## config.mk

```make
export PLATFORM = ihp-sg13g2
export DESIGN_NAME = floor_display_scan
export DESIGN_NICKNAME = d
export VERILOG_FILES = /design/src/rtl/floor_display_scan.sv
export SDC_FILE = /design/constraint.sdc
export NUM_CORES = 1
export LEC_CHECK = 0
export BUFFER_PORTS_ARGS = -buffer_cell sg13g2_buf_4
export CORE_AREA = 35 35 112 190
export DETAILED_ROUTE_END_ITERATION = 12
export DIE_AREA = 0 0 147 225
export RECOVER_POWER = 25
export SYNTH_ARGS = -nofsm -noshare
export SYNTH_HDL_FRONTEND = slang
export SYNTH_SLANG_ARGS = --single-unit
```

## constraint.sdc

```tcl
create_clock -name clock -period 1.4 [get_ports clock]
set_input_delay 0.07 -clock clock [delete_from_list [all_inputs] [get_ports clock]]
set_output_delay 0.07 -clock clock [all_outputs]
set_load 0.005 [all_outputs]
```

## src/rtl/floor_display_scan.sv

```systemverilog
// floor_display_scan
// Time-multiplexed seven-segment driver for the elevator floor/status panel.
// NUM_DIGITS hex digits share one a..g bus; one digit is lit per scan slot.
// The first BLANK_CYCLES of every slot keep all anodes off so the previous
// digit's pattern never ghosts onto the next anode. Digits with blink enabled
// go dark during the OFF half of the blink period. Every output is registered,
// one cycle behind the scan state it is derived from.
module floor_display_scan #(
   parameter int NUM_DIGITS   = 4,
   parameter int REFRESH_DIV  = 1000,
   parameter int BLANK_CYCLES = 8,
   parameter int BLINK_FRAMES = 64,
   parameter bit SEG_ACT_LOW  = 1'b0
) (
   input  logic                    clock,
   input  logic                    reset_n,
   input  logic                    load,
   input  logic [4*NUM_DIGITS-1:0] digit_data,
   input  logic [NUM_DIGITS-1:0]   blink_en,
   input  logic [NUM_DIGITS-1:0]   dp_en,
   output logic [6:0]              seg,
   output logic                    dp,
   output logic [NUM_DIGITS-1:0]   an,
   output logic                    frame_tick
);

   localparam int PC_W  = $clog2(REFRESH_DIV);
   localparam int IDX_W = (NUM_DIGITS > 1) ? $clog2(NUM_DIGITS) : 1;
   localparam int FC_W  = (BLINK_FRAMES > 1) ? $clog2(BLINK_FRAMES) : 1;

   localparam logic [PC_W-1:0]  PC_LAST   = PC_W'(REFRESH_DIV - 1);
   localparam logic [IDX_W-1:0] IDX_LAST  = IDX_W'(NUM_DIGITS - 1);
   localparam logic [FC_W-1:0]  FC_LAST   = FC_W'(BLINK_FRAMES - 1);
   localparam logic [PC_W:0]    BLANK_LIM = (PC_W + 1)'(BLANK_CYCLES);

   // Inactive drive level of the segment and decimal-point pins.
   localparam logic [6:0] SEG_OFF = SEG_ACT_LOW ? 7'h7F : 7'h00;
   localparam logic       DP_OFF  = SEG_ACT_LOW;

   // Shadow copy of the display contents, updated only on load.
   logic [4*NUM_DIGITS-1:0] r_data;
   logic [NUM_DIGITS-1:0]   r_blink;
   logic [NUM_DIGITS-1:0]   r_dp;

   // Scan state.
   logic [PC_W-1:0]  r_pc;
   logic [IDX_W-1:0] r_idx;
   logic [FC_W-1:0]  r_frame_cnt;
   logic             r_phase_on;

   logic w_pc_wrap;
   logic w_frame_wrap;
   logic w_blank;
   logic w_dark;
   logic [3:0]            w_digit;
   logic [NUM_DIGITS-1:0] w_an_nxt;
   logic [6:0]            w_seg_nxt;
   logic                  w_dp_nxt;

   // Active-high hex to a..g pattern, seg[6]=a .. seg[0]=g.
   function automatic logic [6:0] f_hex_to_seg(input logic [3:0] hex);
      logic [6:0] pat;
      case (hex)
         4'h0: pat = 7'h7E;
         4'h1: pat = 7'h30;
         4'h2: pat = 7'h6D;
         4'h3: pat = 7'h79;
         4'h4: pat = 7'h33;
         4'h5: pat = 7'h5B;
         4'h6: pat = 7'h5F;
         4'h7: pat = 7'h70;
         4'h8: pat = 7'h7F;
         4'h9: pat = 7'h7B;
         4'hA: pat = 7'h77;
         4'hB: pat = 7'h1F;
         4'hC: pat = 7'h4E;
         4'hD: pat = 7'h3D;
         4'hE: pat = 7'h4F;
         default: pat = 7'h47;
      endcase
      return pat;
   endfunction

   assign w_pc_wrap    = (r_pc == PC_LAST);
   assign w_frame_wrap = w_pc_wrap && (r_idx == IDX_LAST);
   assign w_blank      = ({1'b0, r_pc} < BLANK_LIM);
   assign w_dark       = w_blank || (r_blink[r_idx] && !r_phase_on);
   assign w_digit      = r_data[{r_idx, 2'b00} +: 4];

   // Capture all three display vectors together so a digit set is never torn.
   always_ff @(posedge clock or negedge reset_n) begin
      if (!reset_n) begin
         r_data  <= '0;
         r_blink <= '0;
         r_dp    <= '0;
      end else if (load) begin
         r_data  <= digit_data;
         r_blink <= blink_en;
         r_dp    <= dp_en;
      end
   end

   // Slot prescaler and digit index; the index advances on the last slot cycle.
   always_ff @(posedge clock or negedge reset_n) begin
      if (!reset_n) begin
         r_pc  <= '0;
         r_idx <= '0;
      end else if (w_pc_wrap) begin
         r_pc  <= '0;
         r_idx <= (r_idx == IDX_LAST) ? '0 : r_idx + IDX_W'(1);
      end else begin
         r_pc  <= r_pc + PC_W'(1);
      end
   end

   // Count whole frames and flip the blink phase every BLINK_FRAMES frames.
   always_ff @(posedge clock or negedge reset_n) begin
      if (!reset_n) begin
         r_frame_cnt <= '0;
         r_phase_on  <= 1'b1;
      end else if (w_frame_wrap) begin
         if (r_frame_cnt == FC_LAST) begin
            r_frame_cnt <= '0;
            r_phase_on  <= !r_phase_on;
         end else begin
            r_frame_cnt <= r_frame_cnt + FC_W'(1);
         end
      end
   end

   // Next pin values: dark during blank window or blink-off, else the lit digit.
   always_comb begin
      w_an_nxt  = '1;
      w_seg_nxt = SEG_OFF;
      w_dp_nxt  = DP_OFF;
      if (!w_dark) begin
         w_an_nxt[r_idx] = 1'b0;
         w_seg_nxt       = SEG_ACT_LOW ? ~f_hex_to_seg(w_digit) : f_hex_to_seg(w_digit);
         w_dp_nxt        = SEG_ACT_LOW ? ~r_dp[r_idx] : r_dp[r_idx];
      end
   end

   // Register the pins; frame_tick lands on the first cycle of slot 0.
   always_ff @(posedge clock or negedge reset_n) begin
      if (!reset_n) begin
         an         <= '1;
         seg        <= SEG_OFF;
         dp         <= DP_OFF;
         frame_tick <= 1'b0;
      end else begin
         an         <= w_an_nxt;
         seg        <= w_seg_nxt;
         dp         <= w_dp_nxt;
         frame_tick <= w_frame_wrap;
      end
   end

endmodule

```

Yosys cells after proc, flatten, opt, wreduce, memory -nomap -nowiden
Memory sizes are Yosys's and may differ from the RTL's.
Cells that the tools add are included.

storage, ports and cells
  input bits = 27
  output and inout bits = 13
  ROM bits = 112
  memories kept = 1
  word-level logic and storage cells = 41
  latch bits = 0
  register bits after elaboration = 56
  RAM bits = 0

cells by class
  mux-type cells = 12
  magnitude comparators = 3
  shifts and indexed selects = 1
  reductions and logical operators = 6
  multipliers = 0
  add/sub/neg operators = 3
  bitwise gates (word level) = 1
  div/mod/pow operators = 0
  equal/unequal tests = 3

memories
  memory           depth  width  rd ports  clocked after Yosys merged registers in  write ports  RTL line  text
  (no name shown)  16     7      1         0                                        0            63        case (hex)

operator list
  operator                                                                number
  16-bit by 5-bit indexed part select with 4-bit output                   1
  10-bit by 1-bit adder with 10-bit output (second input constant)        1
  10-bit == test (second input constant)                                  1
  10-bit by 4-bit < comparator with 1-bit output (second input constant)  1
  10-bit two-way mux                                                      1
  7-bit two-way mux                                                       1
  6-bit by 1-bit adder with 6-bit output (second input constant)          1
  6-bit == test (second input constant)                                   1
  6-bit two-way mux                                                       1
  1-bit binary-select mux with 2-bit select                               2
  1-bit two-way mux                                                       4
  4-bit two-way mux                                                       1
  4-bit NOT                                                               1
  1-bit logical AND                                                       3
  2-bit by 3-bit < comparator with 1-bit output (second input constant)   1
  2-bit by 1-bit adder with 2-bit output (second input constant)          1
  1-bit demux with 2-bit select                                           1
  2-bit == test (second input constant)                                   1
  2-bit by 1-bit >= comparator with 1-bit output (second input constant)  1
  2-bit two-way mux                                                       1
  2-bit AND reduction                                                     1
  1-bit zero test                                                         1
  1-bit logical OR                                                        1

Depth between registers and ports, before layout
Gate-level depths: netlist of run 1.

  depth in word-level cells = 6
  mapped depth = 7

Least setup slack after synthesis of run 1
No wires, ideal clock.

  kind = flip-flop to flip-flop
  from = reg r_pc[0]
  to = reg r_phase_on
  cell stages (with the launch flop) = 7
  data arrival time = 937 ps
  setup time = 122 ps
  path slack = 341 ps
  cell sequence = dfrbpq_1 and3_2 nand3_1 buf_4 nor4_1 nand2_1 xnor2_1

between the ends
  longest elaborated chain between the ends = 3

ends and longest elaborated chain
  item                                  RTL line  text
  start, declared                       46        logic [PC_W-1:0] r_pc;
  start signal, assigned                112       r_pc <= r_pc + PC_W'(1);
  10-bit == test                        84        assign w_pc_wrap = (r_pc == PC_LAST);
  1-bit logical AND                     85        assign w_frame_wrap = w_pc_wrap && (r_idx == IDX_LAST);
  2-bit AND reduction (no source line)  n/a
  end signal, assigned                  124       r_phase_on <= !r_phase_on;
  end, declared                         49        logic r_phase_on;

No other way between the ends.
A chain may end at the register's enable or synchronous reset.

Final worst setup path of run 1
  from = reg r_idx[0]
  to = reg seg[6]

between the ends
  longest elaborated chain between the ends = 5
  elaborated cells between the ends (all ways) = 7
  classes of those cells = shift (1); mux (3); reduce/logical (2); memory (1)

ends and longest elaborated chain
  item                                                            RTL line  text
  start, declared                                                 47        logic [IDX_W-1:0] r_idx;
  start signal, assigned                                          110       r_idx <= (r_idx == IDX_LAST) ? '0 : r_idx + IDX_W'(1);
  branches (longest 4 deep; another with memory read 16 x 7 bit)  n/a
  7-bit two-way mux *                                             136       if (!w_dark) begin
  via w_seg_nxt[6]                                                57        logic [6:0] w_seg_nxt;
  end signal, assigned                                            152       seg <= w_seg_nxt;
  end, declared                                                   21        output logic [6:0] seg,

Mark *: on every way through the listed nets, which the timed path passes. The select of a mux whose other input is x is not followed.

==> impl_summary.md, run 1 <==
Die
From left edge to right edge, the die measures 147 um. The area of the die is 33100 um2. In this run the core area contains 40 standard-cell rows. The core outline area is 11600 um2. Pin placement for this block handled 40 I/O pins. For this floorplan the total number of well-tap instances is 0. The die is 225 um tall. For this configuration, the core starts out at a cell density of 0.393.

STA
After layout, the minimum clock period comes to 1.24 ns. The final number of setup-violating endpoints is 0. The final number of max-transition violations is 0. The maximum clock skew at final layout is 0.00178 ns. The total count of hold-check failures in the final report came to 0. In this run the tightest slew margin relative to its limit is 0.910.

Of the available clock period, the critical path in the final layout requires 0.886. The number of max-fanout violations in the final report is 0. The tightest hold margin is 0.0842 ns. The measured slew at the worst slew-check pin is 0.225 ns.

Setup repair after global routing left no endpoint under its margin. After routing, the total negative slack on setup checks comes to 0 ns. The fmax is 0.806 GHz.

Synthesis
The mean area per synthesized cell is 22.4 um2. The post-synthesis cell type with the largest combined area is sg13g2_dfrbpq_1. For this run, the number of Yosys warnings is 1. The count of distinct cell types in the synthesized netlist is 27. Of the post-synthesis cell area, the dominant cell type holds 0.602. The netlist area before placement is 4560 um2. Counting every net in the synthesized netlist gives 231.

The sequential-to-total area share from yosys stat is 0.602. Synthesis handed over a netlist of 204 instances. Synthesis inferred 56 register bits. The flip-flop cell with the highest count after synthesis is sg13g2_dfrbpq_1. Yosys attributes the largest share of cell area to sg13g2_dfrbpq_1 (60%), sg13g2_mux2_1 (9.9%), sg13g2_mux4_1 (5.0%).

Routing
Dividing the detail-routed wire length by the instance count gives 26.4 um. The routed wire length is 6930 um. The length of routed wiring on Metal2 is 3690 um. Dividing the detail-routed via count by the number of cells gives 5.83. Before antenna repair, the detailed router went through 4 iterations.

Detailed routing placed a total of 99 um of wire on Metal4. In the routed design, unresolved DRC markers number 0. In this run, the number of DRC markers left after iteration 0 of detailed routing was 52.

The final antenna-violating net count is 0. Summing over every cut layer, the via total after detailed routing is 1533. The wire length on Metal3 is 3140 um.

Clock network
The CTS root buffer is sg13g2_buf_8. The clock tree synthesis step divided the H-tree into 3 levels. The number of gates resized after CTS is 0. Buffers inserted during clock tree synthesis total 9. After clock tree synthesis, the flow added hold-fix buffers numbering 0. The clock latency at the later pin of the worst-skew pair is 0.18 ns. The TritonCTS clock tree is done.

In this run the post-CTS setup repair buffer count came out at 0. Clock-pin slew was measured on the worst setup and hold paths at 0.03 ns. The tree built by TritonCTS fans out to 56 sinks. Counting along the longest clock path gives a buffer depth of 2.

Setup path
The critical path in this run is classified as reg -> reg. The kind of start point of the critical path is a flip-flop. The worst path required time is 1.43 ns. The critical path data arrival time is 1.27 ns. The worst setup path is captured at a flip-flop. Of all nets on the critical path, the largest fanout is 8.

Power and ir drop
The cell leakage power is 422 nW. The peak supply drop is 12.1 mV. The total power per unit cell area is 618 nW/um2. The design draws 3.31 mW.

Place
The instance count after placement with tap cells included is 254. The post-DP HPWL is 5750 um. During placement, the flow inserted port buffers numbering 39.

Routability-driven placement finished with a final weighted congestion of 0.496.

Finish
The count of non-filler cells in the finished layout is 263. The final net count is 292. The ratio of cells with drive above 1 in the final layout is 0.194.

The top cell types in the final layout, fill and taps aside, are sg13g2_dfrbpq_1 (56), sg13g2_buf_4 (38), sg13g2_mux2_1 (25). The relative area change from synthesis to final layout is 17.7%. The number of antenna diodes in the final layout is 0. The most common library cell in the layout ignoring fill and taps is sg13g2_dfrbpq_1.

GRT
The first global-routing pass estimated 10700 um of wire. The pin count of the biggest net entering global routing is 9. The number of antenna violations at the first check in global routing is 0. Global routing finished with a remaining overflow of 0.

For this run, the total global-route usage over all layers was measured as 0.0299. The number of global-route vias before repair is 1637.

Run status
The flow ran to the end, and the final reports show no timing, DRC or antenna violations.

Job
Max-cap violations in this run came to 0.

Hold path
The path class of the tightest hold or removal check is in -> reg.
layout make-up:
| type | count | area, um2 |
|---|---|---|
| Fill cell | 684 | 6250 |
| Clock buffer | 9 | 212 |
| Multi-Input combinational cell | 126 | 1610 |
| Timing Repair Buffer | 61 | 737 |
| Sequential cell | 56 | 2740 |
| Inverter | 11 | 59.9 |
registers in the layout (all words and copies together), names as in the netlist, 2 cells and up:
register	count
r_pc	10
seg	7
r_dp	4
r_frame_cnt	6
an	4
r_idx	2
r_blink	4
r_data	16
kinds of logic (layout without fill, tap and decap cells):
family	Yosys count	count (layout)	share of synthesized area
AO/OA/AOI/OAI	14	14	0.0298
flip-flops	56	56	0.602
buffers and inverters	22	81	0.0442
AND/OR/NAND/NOR	66	66	0.127
multiplexers	31	31	0.150
XOR/XNOR	15	15	0.0478
stage by stage:
stage	area [um2]	util	worst slack [ns]
3_3_place_gp	5160	0.445	0.176
3_5_place_dp	5160	0.445	0.160
4_1_cts	5380	0.463	0.139
2_1_floorplan	4560	-	0.341
5_1_grt	5370	0.462	0.0743
6_report	5370	0.462	0.159
critical path, cell delays in order (launching register included):
cell and delay (ns):
sg13g2_dfrbpq_1 0.18, sg13g2_buf_1 0.20, sg13g2_mux4_1 0.28, sg13g2_a21o_1 0.19
sg13g2_buf_8 0.11, sg13g2_nor4_1 0.14
per-layer routing:
layer,GRT usage,share of wire,vias up
Metal1,-,-,870
Metal2,0.0738,0.53,643
Metal3,0.0481,0.45,20
Metal4,0,0.014,0
Metal5,0,0,-
worst paths after layout:
kind                                      from             end  slack (ns)  cells after the start
min in group asynchronous              reset_n           an[2]        0.21                      1
worst max register to register        r_idx[0]          seg[6]        0.16                      5
worst max-delay path                  r_idx[0]          seg[6]        0.16                      5
worst min-delay path             digit_data[4]       r_data[4]        0.08                      2
worst min register to register  r_frame_cnt[5]  r_frame_cnt[5]        0.27                      1
max in group asynchronous              reset_n       r_data[5]        0.68                      3
Yosys cell counts (5+ instances only):
| library cell | n |
|---|---|
| sg13g2_xor2_1 | 5 |
| sg13g2_nor2_1 | 15 |
| sg13g2_xnor2_1 | 10 |
| sg13g2_inv_1 | 11 |
| sg13g2_mux4_1 | 6 |
| sg13g2_nand2_1 | 16 |
| sg13g2_dfrbpq_1 | 56 |
| sg13g2_o21ai_1 | 8 |
| sg13g2_mux2_1 | 25 |
| sg13g2_nor3_1 | 12 |
power by group:
group	total (mW)	switching, mW	internal, mW
registers	2.27	0.0273	2.24
clock network	0.808	0.336	0.472
logic	0.240	0.0899	0.150
Note: power is estimated with default switching activity, not from simulation.
==> run 2, diff against run 1 <==
- BUFFER_PORTS_ARGS: -buffer_cell sg13g2_buf_4 -> unset
- CORE_AREA: 35 35 112 190 -> 35 35 104 175
- DIE_AREA: 0 0 147 225 -> 0 0 139 210
- DONT_BUFFER_PORTS: unset -> 1
- PLACE_DENSITY: unset -> 0.67
==> run 2 against run 1 <==
First-iteration DRC count up 21%. Clock-buffer cell count unchanged. Largest cell class unchanged. Sequential power hardly changed.
==> impl_summary.md, run 2 (synthesis gave the netlist of run 1 again) <==
GRT
The wire length of the first global-routing pass was 11600 um (+9.0%). The combined global-route utilization of all metal layers is 0.0361 (+0.00622). The number of global-route vias before repair is 1647 (+0.61%). The number of antenna violations at the first check in global routing is 0 (unchanged).

The pin count of the biggest net entering global routing is 32 (+23). The total grt overflow was 0 (unchanged).

Clock network
The total CTS buffers is 9 (unchanged). The post-CTS repair timing setup buffer count is 0 (unchanged). The clock transition at the register clock pins on the worst setup and hold paths after CTS is 0.05 ns (+0.02 ns). The number of buffers inserted by hold repair at cts was 43 (+43). The clock latency at the later pin of the worst-skew pair was 0.24 ns (+0.06 ns).

The number of gates resized after CTS is 0 (unchanged). The maximum clock insertion buffer count is 2 (unchanged). The number of H-tree levels is 3 (unchanged). The TritonCTS clock tree is done.

The clock sink count is 56 (unchanged). CTS placed an instance of sg13g2_buf_4 at the clock tree root.

Power and ir drop
The net switching fraction of the power is 0.142 (+0.00495). The sequential share of power is 0.736 (+0.052). The total power is 3.08 mW (-7.1%).

The peak supply drop is 11.2 mV (-6.9%). The total power per unit cell area was 568 nW/um2 (-8.1%). The net switching power figure is 0.436 mW (-3.7%).

The clock share of power is 0.180 (-0.064). The cell leakage power is 283 nW (-33%). The proportion of power drawn by combinational gates is 0.084 (+0.012). The internal power contribution is 2.64 mW (-7.6%).

Setup path
The signal on the critical path passes through buf_2 -> mux4_1 -> a21o_1 -> buf_1 -> nor3_1. The count of buffer and inverter cells on the critical path is 2 (unchanged). The worst path required time was 1.50 ns (+0.07 ns). The worst reg2reg path startpoint is r_idx[0].

The largest fanout on the critical path was 8 (unchanged). The critical path data arrival time is 1.40 ns (+0.13 ns). The cell with the biggest individual delay on the critical path is sg13g2_dfrbpq_1. The delay of the slowest cell on the worst path is 0.32 ns (+0.04 ns).

The setup path with the least slack is of type reg -> reg. The most critical setup path has its startpoint at r_idx[0]. The kind of start point of the critical path is a flip-flop.

STA classifies the critical path endpoint as a flip-flop. The kind of cell with the highest combined delay on the critical path is flip-flops.

Finish
From synthesis to final layout, the design area changed by 18.9%. The count of non-filler cells in the finished layout is 266 (+1.1%). Leaving out fill and tap cells, the most frequent cells in the layout are sg13g2_dfrbpq_1 (56), sg13g2_dlygate4sd3_1 (45), sg13g2_mux2_1 (25). The most common library cell in the layout ignoring fill and taps is sg13g2_dfrbpq_1. The number of inserted diodes is 0 (unchanged). The register with the highest flop count is r_data.

The ratio of cells with drive above 1 in the final layout is 0.0451 (-0.149). The flip-flop count of the largest register after layout came to 16 (unchanged). In the final layout, the registers with the most flip-flops are r_data (16), r_pc (10), seg (7). The final net count is 295 (+1.0%).

Routing
The number of detailed-routing iterations run before antenna repair is 4 (unchanged). The final antenna-violating net count was 0 (unchanged). The average wire per standard cell is 29.5 um (+12%). The violation count after the first detailed-route iteration is 63 (+21%).

The mean number of vias per cell came to 5.95 (+2.0%). The routed wire length came to 7840 um (+13%). The DRC violation count after routing is 0 (unchanged). The total vias in the final route was 1582 (+3.2%).

Die
The number of top-level pins was 40 (unchanged). The area of the die is 29200 um2 (-12%). The horizontal die dimension is 139 um (-5.4%).

The standard-cell row count came to 36 (-10%). The initial cell density of the core is 0.488 (+0.0955). The core outline area is 9340 um2 (-20%). The tap cell count is 0 (unchanged). The die height is 210 um (-6.7%).

STA
The post-route minimum period is 1.30 ns (+0.0551 ns). The tightest hold margin is 0.279 ns (+0.195 ns). The share of the clock period used by the worst path is 0.926 (+0.0393). The maximum clock skew at final layout was 0.00689 ns (+0.00510 ns). The measured slew at the worst slew-check pin is 0.231 ns (+0.00586 ns).

The fmax is 0.772 GHz (-4.2%). Setup repair after global routing left no endpoint under its margin. The total count of hold-check failures in the final report came to 0 (unchanged). The final number of setup-violating endpoints is 0 (unchanged). The number of max-fanout violations in the final report is 0 (unchanged). The worst slew margin relative to its limit is 0.908 (-0.00234). The final number of max-transition violations came to 0 (unchanged).

The sum of negative setup slack is 0 ns (unchanged).

Run status
The run finished with clean final reports.

Hold path
The path class of the lowest-slack min-delay path is reg -> reg. The startpoint of the most critical hold path is r_frame_cnt[5].

Place
The instance count after placement with tap cells included is 204 (-20%). The post-DP HPWL is 5200 um (-9.5%). The total of buffers placed on input and output ports is 0 (-100%). The last weighted congestion value of the routability-driven placer came to 0.498 (+0.38%).

Job
The max-cap violation count is 0 (unchanged).
-- run 2: changes by cell type in the layout (fill, tap and decap cells not counted) --
| cell | previous run | this run |
|---|---|---|
| sg13g2_buf_1 | 21 | 18 |
| sg13g2_buf_4 | 38 | 9 |
| sg13g2_buf_8 | 10 | 0 |
| sg13g2_dlygate4sd3_1 | 0 | 45 |
-- run 2: power by group through the flow --
stage          clock, mW  combinational, mW  sequential, mW
2_1_floorplan          0              0.120            2.28
3_3_place_gp           0              0.122            2.30
3_5_place_dp           0              0.125            2.30
4_1_cts            0.573              0.246            2.27
5_1_grt            0.625              0.279            2.27
6_report           0.553              0.260            2.27
-- run 2: cell type report --
cell class	count	area, um2
inverter	11	59.9
clock buffer	9	131
timing repair buffer	64	875
fill	475	3920
multi-input combinational	126	1610
sequential	56	2740
-- run 2: through the flow --
stage / instance area (um2) / util / setup WS [ns]
floorplan: 4560 / - / 0.341
CTS: 5330 / 0.571 / 0.0885
detailed placement: 4500 / 0.482 / 0.111
finish: 5420 / 0.581 / 0.104
global placement: 4500 / 0.482 / 0.158
global route: 5420 / 0.581 / 0.00770
-- run 2: per-layer routing --
| layer | vias up | track usage | wire, um |
|---|---|---|---|
| Metal5 | - | 0 | 0 |
| Metal4 | 0 | 0 | 93 |
| Metal3 | 10 | 0.0538 | 3240 |
| Metal2 | 700 | 0.0946 | 4500 |
| Metal1 | 872 | - | - |
-- run 2: final timing paths --
check                                  to  slack [ns]  depth (start not counted)
hold reg to reg            r_frame_cnt[5]        0.28                          1
min in group asynchronous         r_dp[3]        0.49                          2
setup reg to reg                   seg[0]        0.10                          5
max in group asynchronous           an[3]        0.51                          3
setup / recovery                   seg[0]        0.10                          5
hold / removal             r_frame_cnt[5]        0.28                          1
==> run 3, diff against run 2 <==
- REMOVE_ABC_BUFFERS: unset -> 1
==> run 3 against run 2 <==
The flow now finishes with violations (fanout limit). Non-clock buffer count shrank 3. Largest cell class unchanged. Register-to-register slack is essentially flat. Combinational power fell by 2%. Cell count decreased by 1.1%. Routed wire length fell by 3.9%.
==> impl_summary.md, run 3 (synthesis gave the netlist of run 1 again) <==
Run status
The run finished, with violations left. The checks that failed: fanout limit.

Setup path
The largest fanout on the critical path is 7 (-1). The cell count of the worst reg-to-reg path is 5 (unchanged). For this design, the slowest cell found on the critical path is sg13g2_dfrbpq_1. The critical path data arrival time is 1.40 ns (about the same). The delay of the slowest cell on the worst path is 0.33 ns (about the same). The worst reg2reg path startpoint is r_idx[1]. Walking the worst path, the cells encountered are buf_1 -> nand2_1 -> nor4_1 -> nand2_1 -> xnor2_1.

The depth of the critical timing path with buffers and inverters included was 5 (unchanged). The end of the worst register-to-register path is r_phase_on. The count of buffer and inverter cells on the critical path is 1 (-1). The kind of cell with the highest combined delay along the critical path is simple AND/OR/NAND/NOR gates. The worst path required time is 1.52 ns (+0.02 ns). The cell occurring most often along the worst timing path is sg13g2_nand2_1. The kind of start point of the critical path is a flip-flop. STA classifies the critical path endpoint as a flip-flop. The flop-to-flop setup slack came to 0.12 ns (about the same).

The worst setup path is of the reg -> reg kind.

STA
The sum of negative setup slack came to 0 ns (unchanged). The maximum clock skew at final layout is 0.00473 ns (-0.00216 ns). The total count of hold-check failures in the final report is 0 (unchanged). The number of max-fanout violations in the final report is 1 (+1). The share of the clock period used by the worst path is 0.916 (-0.00957). The final number of max-transition violations is 0 (unchanged). Setup repair after global routing left no endpoint under its margin. The measured slew at the worst slew-check pin came to 0.290 ns (+0.0589 ns). The post-route minimum period was 1.28 ns (-0.0134 ns).

The final number of setup-violating endpoints came to 0 (unchanged). The fmax is 0.780 GHz (+1.0%). The tightest hold margin is 0.281 ns (+0.00272 ns).

The worst slew margin relative to its limit is 0.884 (-0.0235).

Clock network
The number of gates resized after CTS is 0 (unchanged). The clock sink count was 56 (unchanged). The post-CTS repair timing setup buffer count was 0 (unchanged). The total CTS buffers is 9 (unchanged). The TritonCTS clock tree is done.

The clock latency at the later pin of the worst-skew pair is 0.23 ns (about the same). The CTS root buffer is sg13g2_buf_4. The maximum clock insertion buffer count is 2 (unchanged). The clock transition at the register clock pins on the worst setup and hold paths after CTS is 0.05 ns (about the same).

The number of H-tree levels is 3 (unchanged).

GRT
The total grt overflow is 0 (unchanged). The number of antenna violations at the first check in global routing is 0 (unchanged). The pin count of the biggest net entering global routing came to 25 (-22%).

The number of global-route vias before repair is 1640 (-0.43%). The wire length of the first global-routing pass is 11000 um (-5.1%). The combined global-route utilization of all metal layers was 0.0345 (-0.00154).

Routing
The total vias in the final route was 1598 (+1.0%). The DRC violation count after routing is 0 (unchanged). The average wire per standard cell is 28.6 um (-2.8%). The violation count after the first detailed-route iteration came to 99 (+57%). The mean number of vias per cell is 6.08 (+2.2%). The final antenna-violating net count is 0 (unchanged).

The routed wire length is 7530 um (-3.9%). The number of detailed-routing iterations run before antenna repair is 4 (unchanged).

Finish
The number of inserted diodes came to 0 (unchanged). The library cell used most frequently in the layout, excluding fill and tap cells, is sg13g2_dfrbpq_1. The flip-flop count of the largest register after layout is 16 (unchanged).

The ratio of cells with drive above 1 in the final layout was 0.0456 (+0.000515). The largest registers in the layout are r_data (16), r_pc (10), seg (7). The relative area change from synthesis to final layout is 18.1%. The library cells used most frequently in the layout, excluding fill and tap cells, are sg13g2_dfrbpq_1 (56), sg13g2_dlygate4sd3_1 (43), sg13g2_mux2_1 (25). The register with the highest flop count is r_data. The post-route standard cell area excluding fillers was 5380 um2 (-0.74%). The final net count is 292 (-1.0%).

Die
The tap cell count is 0 (unchanged). The horizontal die dimension came to 139 um (unchanged). The standard-cell row count is 36 (unchanged).

The die height is 210 um (unchanged). The area of the die is 29200 um2 (unchanged). The initial cell density of the core is 0.488 (unchanged). The core outline area was 9340 um2 (unchanged). The number of top-level pins is 40 (unchanged).

Power and ir drop
The peak supply drop was 7.33 mV (-35%). The net switching fraction of the power is 0.138 (-0.00398). The total power is 3.06 mW (-0.66%). The proportion of power drawn by combinational gates is 0.083 (about the same).

The cell leakage power is 284 nW (about the same). The internal power contribution is 2.64 mW (-0.20%). The clock share of power is 0.176 (-0.004). The total power per unit cell area is 568 nW/um2 (about the same). The net switching power figure is 0.421 mW (-3.5%). The sequential share of power was 0.741 (+0.005).

Hold path
The worst hold path belongs to the class reg -> reg. The worst hold path cell count is 1 (unchanged). For hold timing, the worst endpoint is r_frame_cnt[5]. The worst hold path begins at r_frame_cnt[5].

Place
The post-DP HPWL is 5160 um (-0.89%). The placed instance area is 4490 um2 (-0.16%). The last weighted congestion value of the routability-driven placer is 0.489 (-1.9%). The total of buffers placed on input and output ports was 0 (unchanged).

Job
The max-cap violation count is 0 (unchanged).
==> run 3: power by group through the flow <==
stage / Combinational (mW) / Sequential, mW / Clock [mW]
6_report: 0.254 / 2.27 / 0.539
4_1_cts: 0.240 / 2.27 / 0.557
3_3_place_gp: 0.122 / 2.30 / 0
2_1_floorplan: 0.110 / 2.28 / 0
5_1_grt: 0.272 / 2.27 / 0.603
3_5_place_dp: 0.124 / 2.30 / 0
==> run 3: repair_timing <==
| item | in CTS | in global routing |
|---|---|---|
| endpoints found under the setup margin | 0 | 0 |
| hold buffers | 42 | 1 |
| hold endpoints to repair | 38 | 9 |
==> run 3: how the worst max path moves through the flow <==
stage	start	endpoint
after floorplan	r_idx[1]	seg[3]
after CTS	r_idx[0]	r_phase_on
after detailed placement	r_idx[0]	r_phase_on
final	r_idx[1]	r_phase_on
after global routing	r_idx[0]	r_phase_on
after global placement	r_idx[1]	seg[6]
==> run 3: through the flow <==
| stage | cells | setup slack (ns) | util |
|---|---|---|---|
| after floorplan | 193 | 0.235 | - |
| after global placement | 203 | 0.206 | 0.481 |
| after detailed placement | 203 | 0.138 | 0.481 |
| after CTS | 254 | 0.126 | 0.568 |
| after global routing | 263 | 0.0213 | 0.576 |
| final | 263 | 0.118 | 0.576 |
==> run 3: layer usage <==
metal | GRT usage | part of all wire | vias up | routed length, um
Metal1 | - | - | 873 | -
Metal4 | 0 | 0.018 | 0 | 136
Metal5 | 0 | 0 | - | 0
Metal3 | 0.0534 | 0.44 | 22 | 3290
Metal2 | 0.0882 | 0.55 | 703 | 4110
==> run 3: final cells by class <==
| cell class | count | area [um2] |
|---|---|---|
| Clock buffer | 9 | 131 |
| Fill cell | 478 | 3960 |
| Inverter | 11 | 59.9 |
| Multi-Input combinational cell | 126 | 1610 |
| Sequential cell | 56 | 2740 |
| Timing Repair Buffer | 61 | 835 |
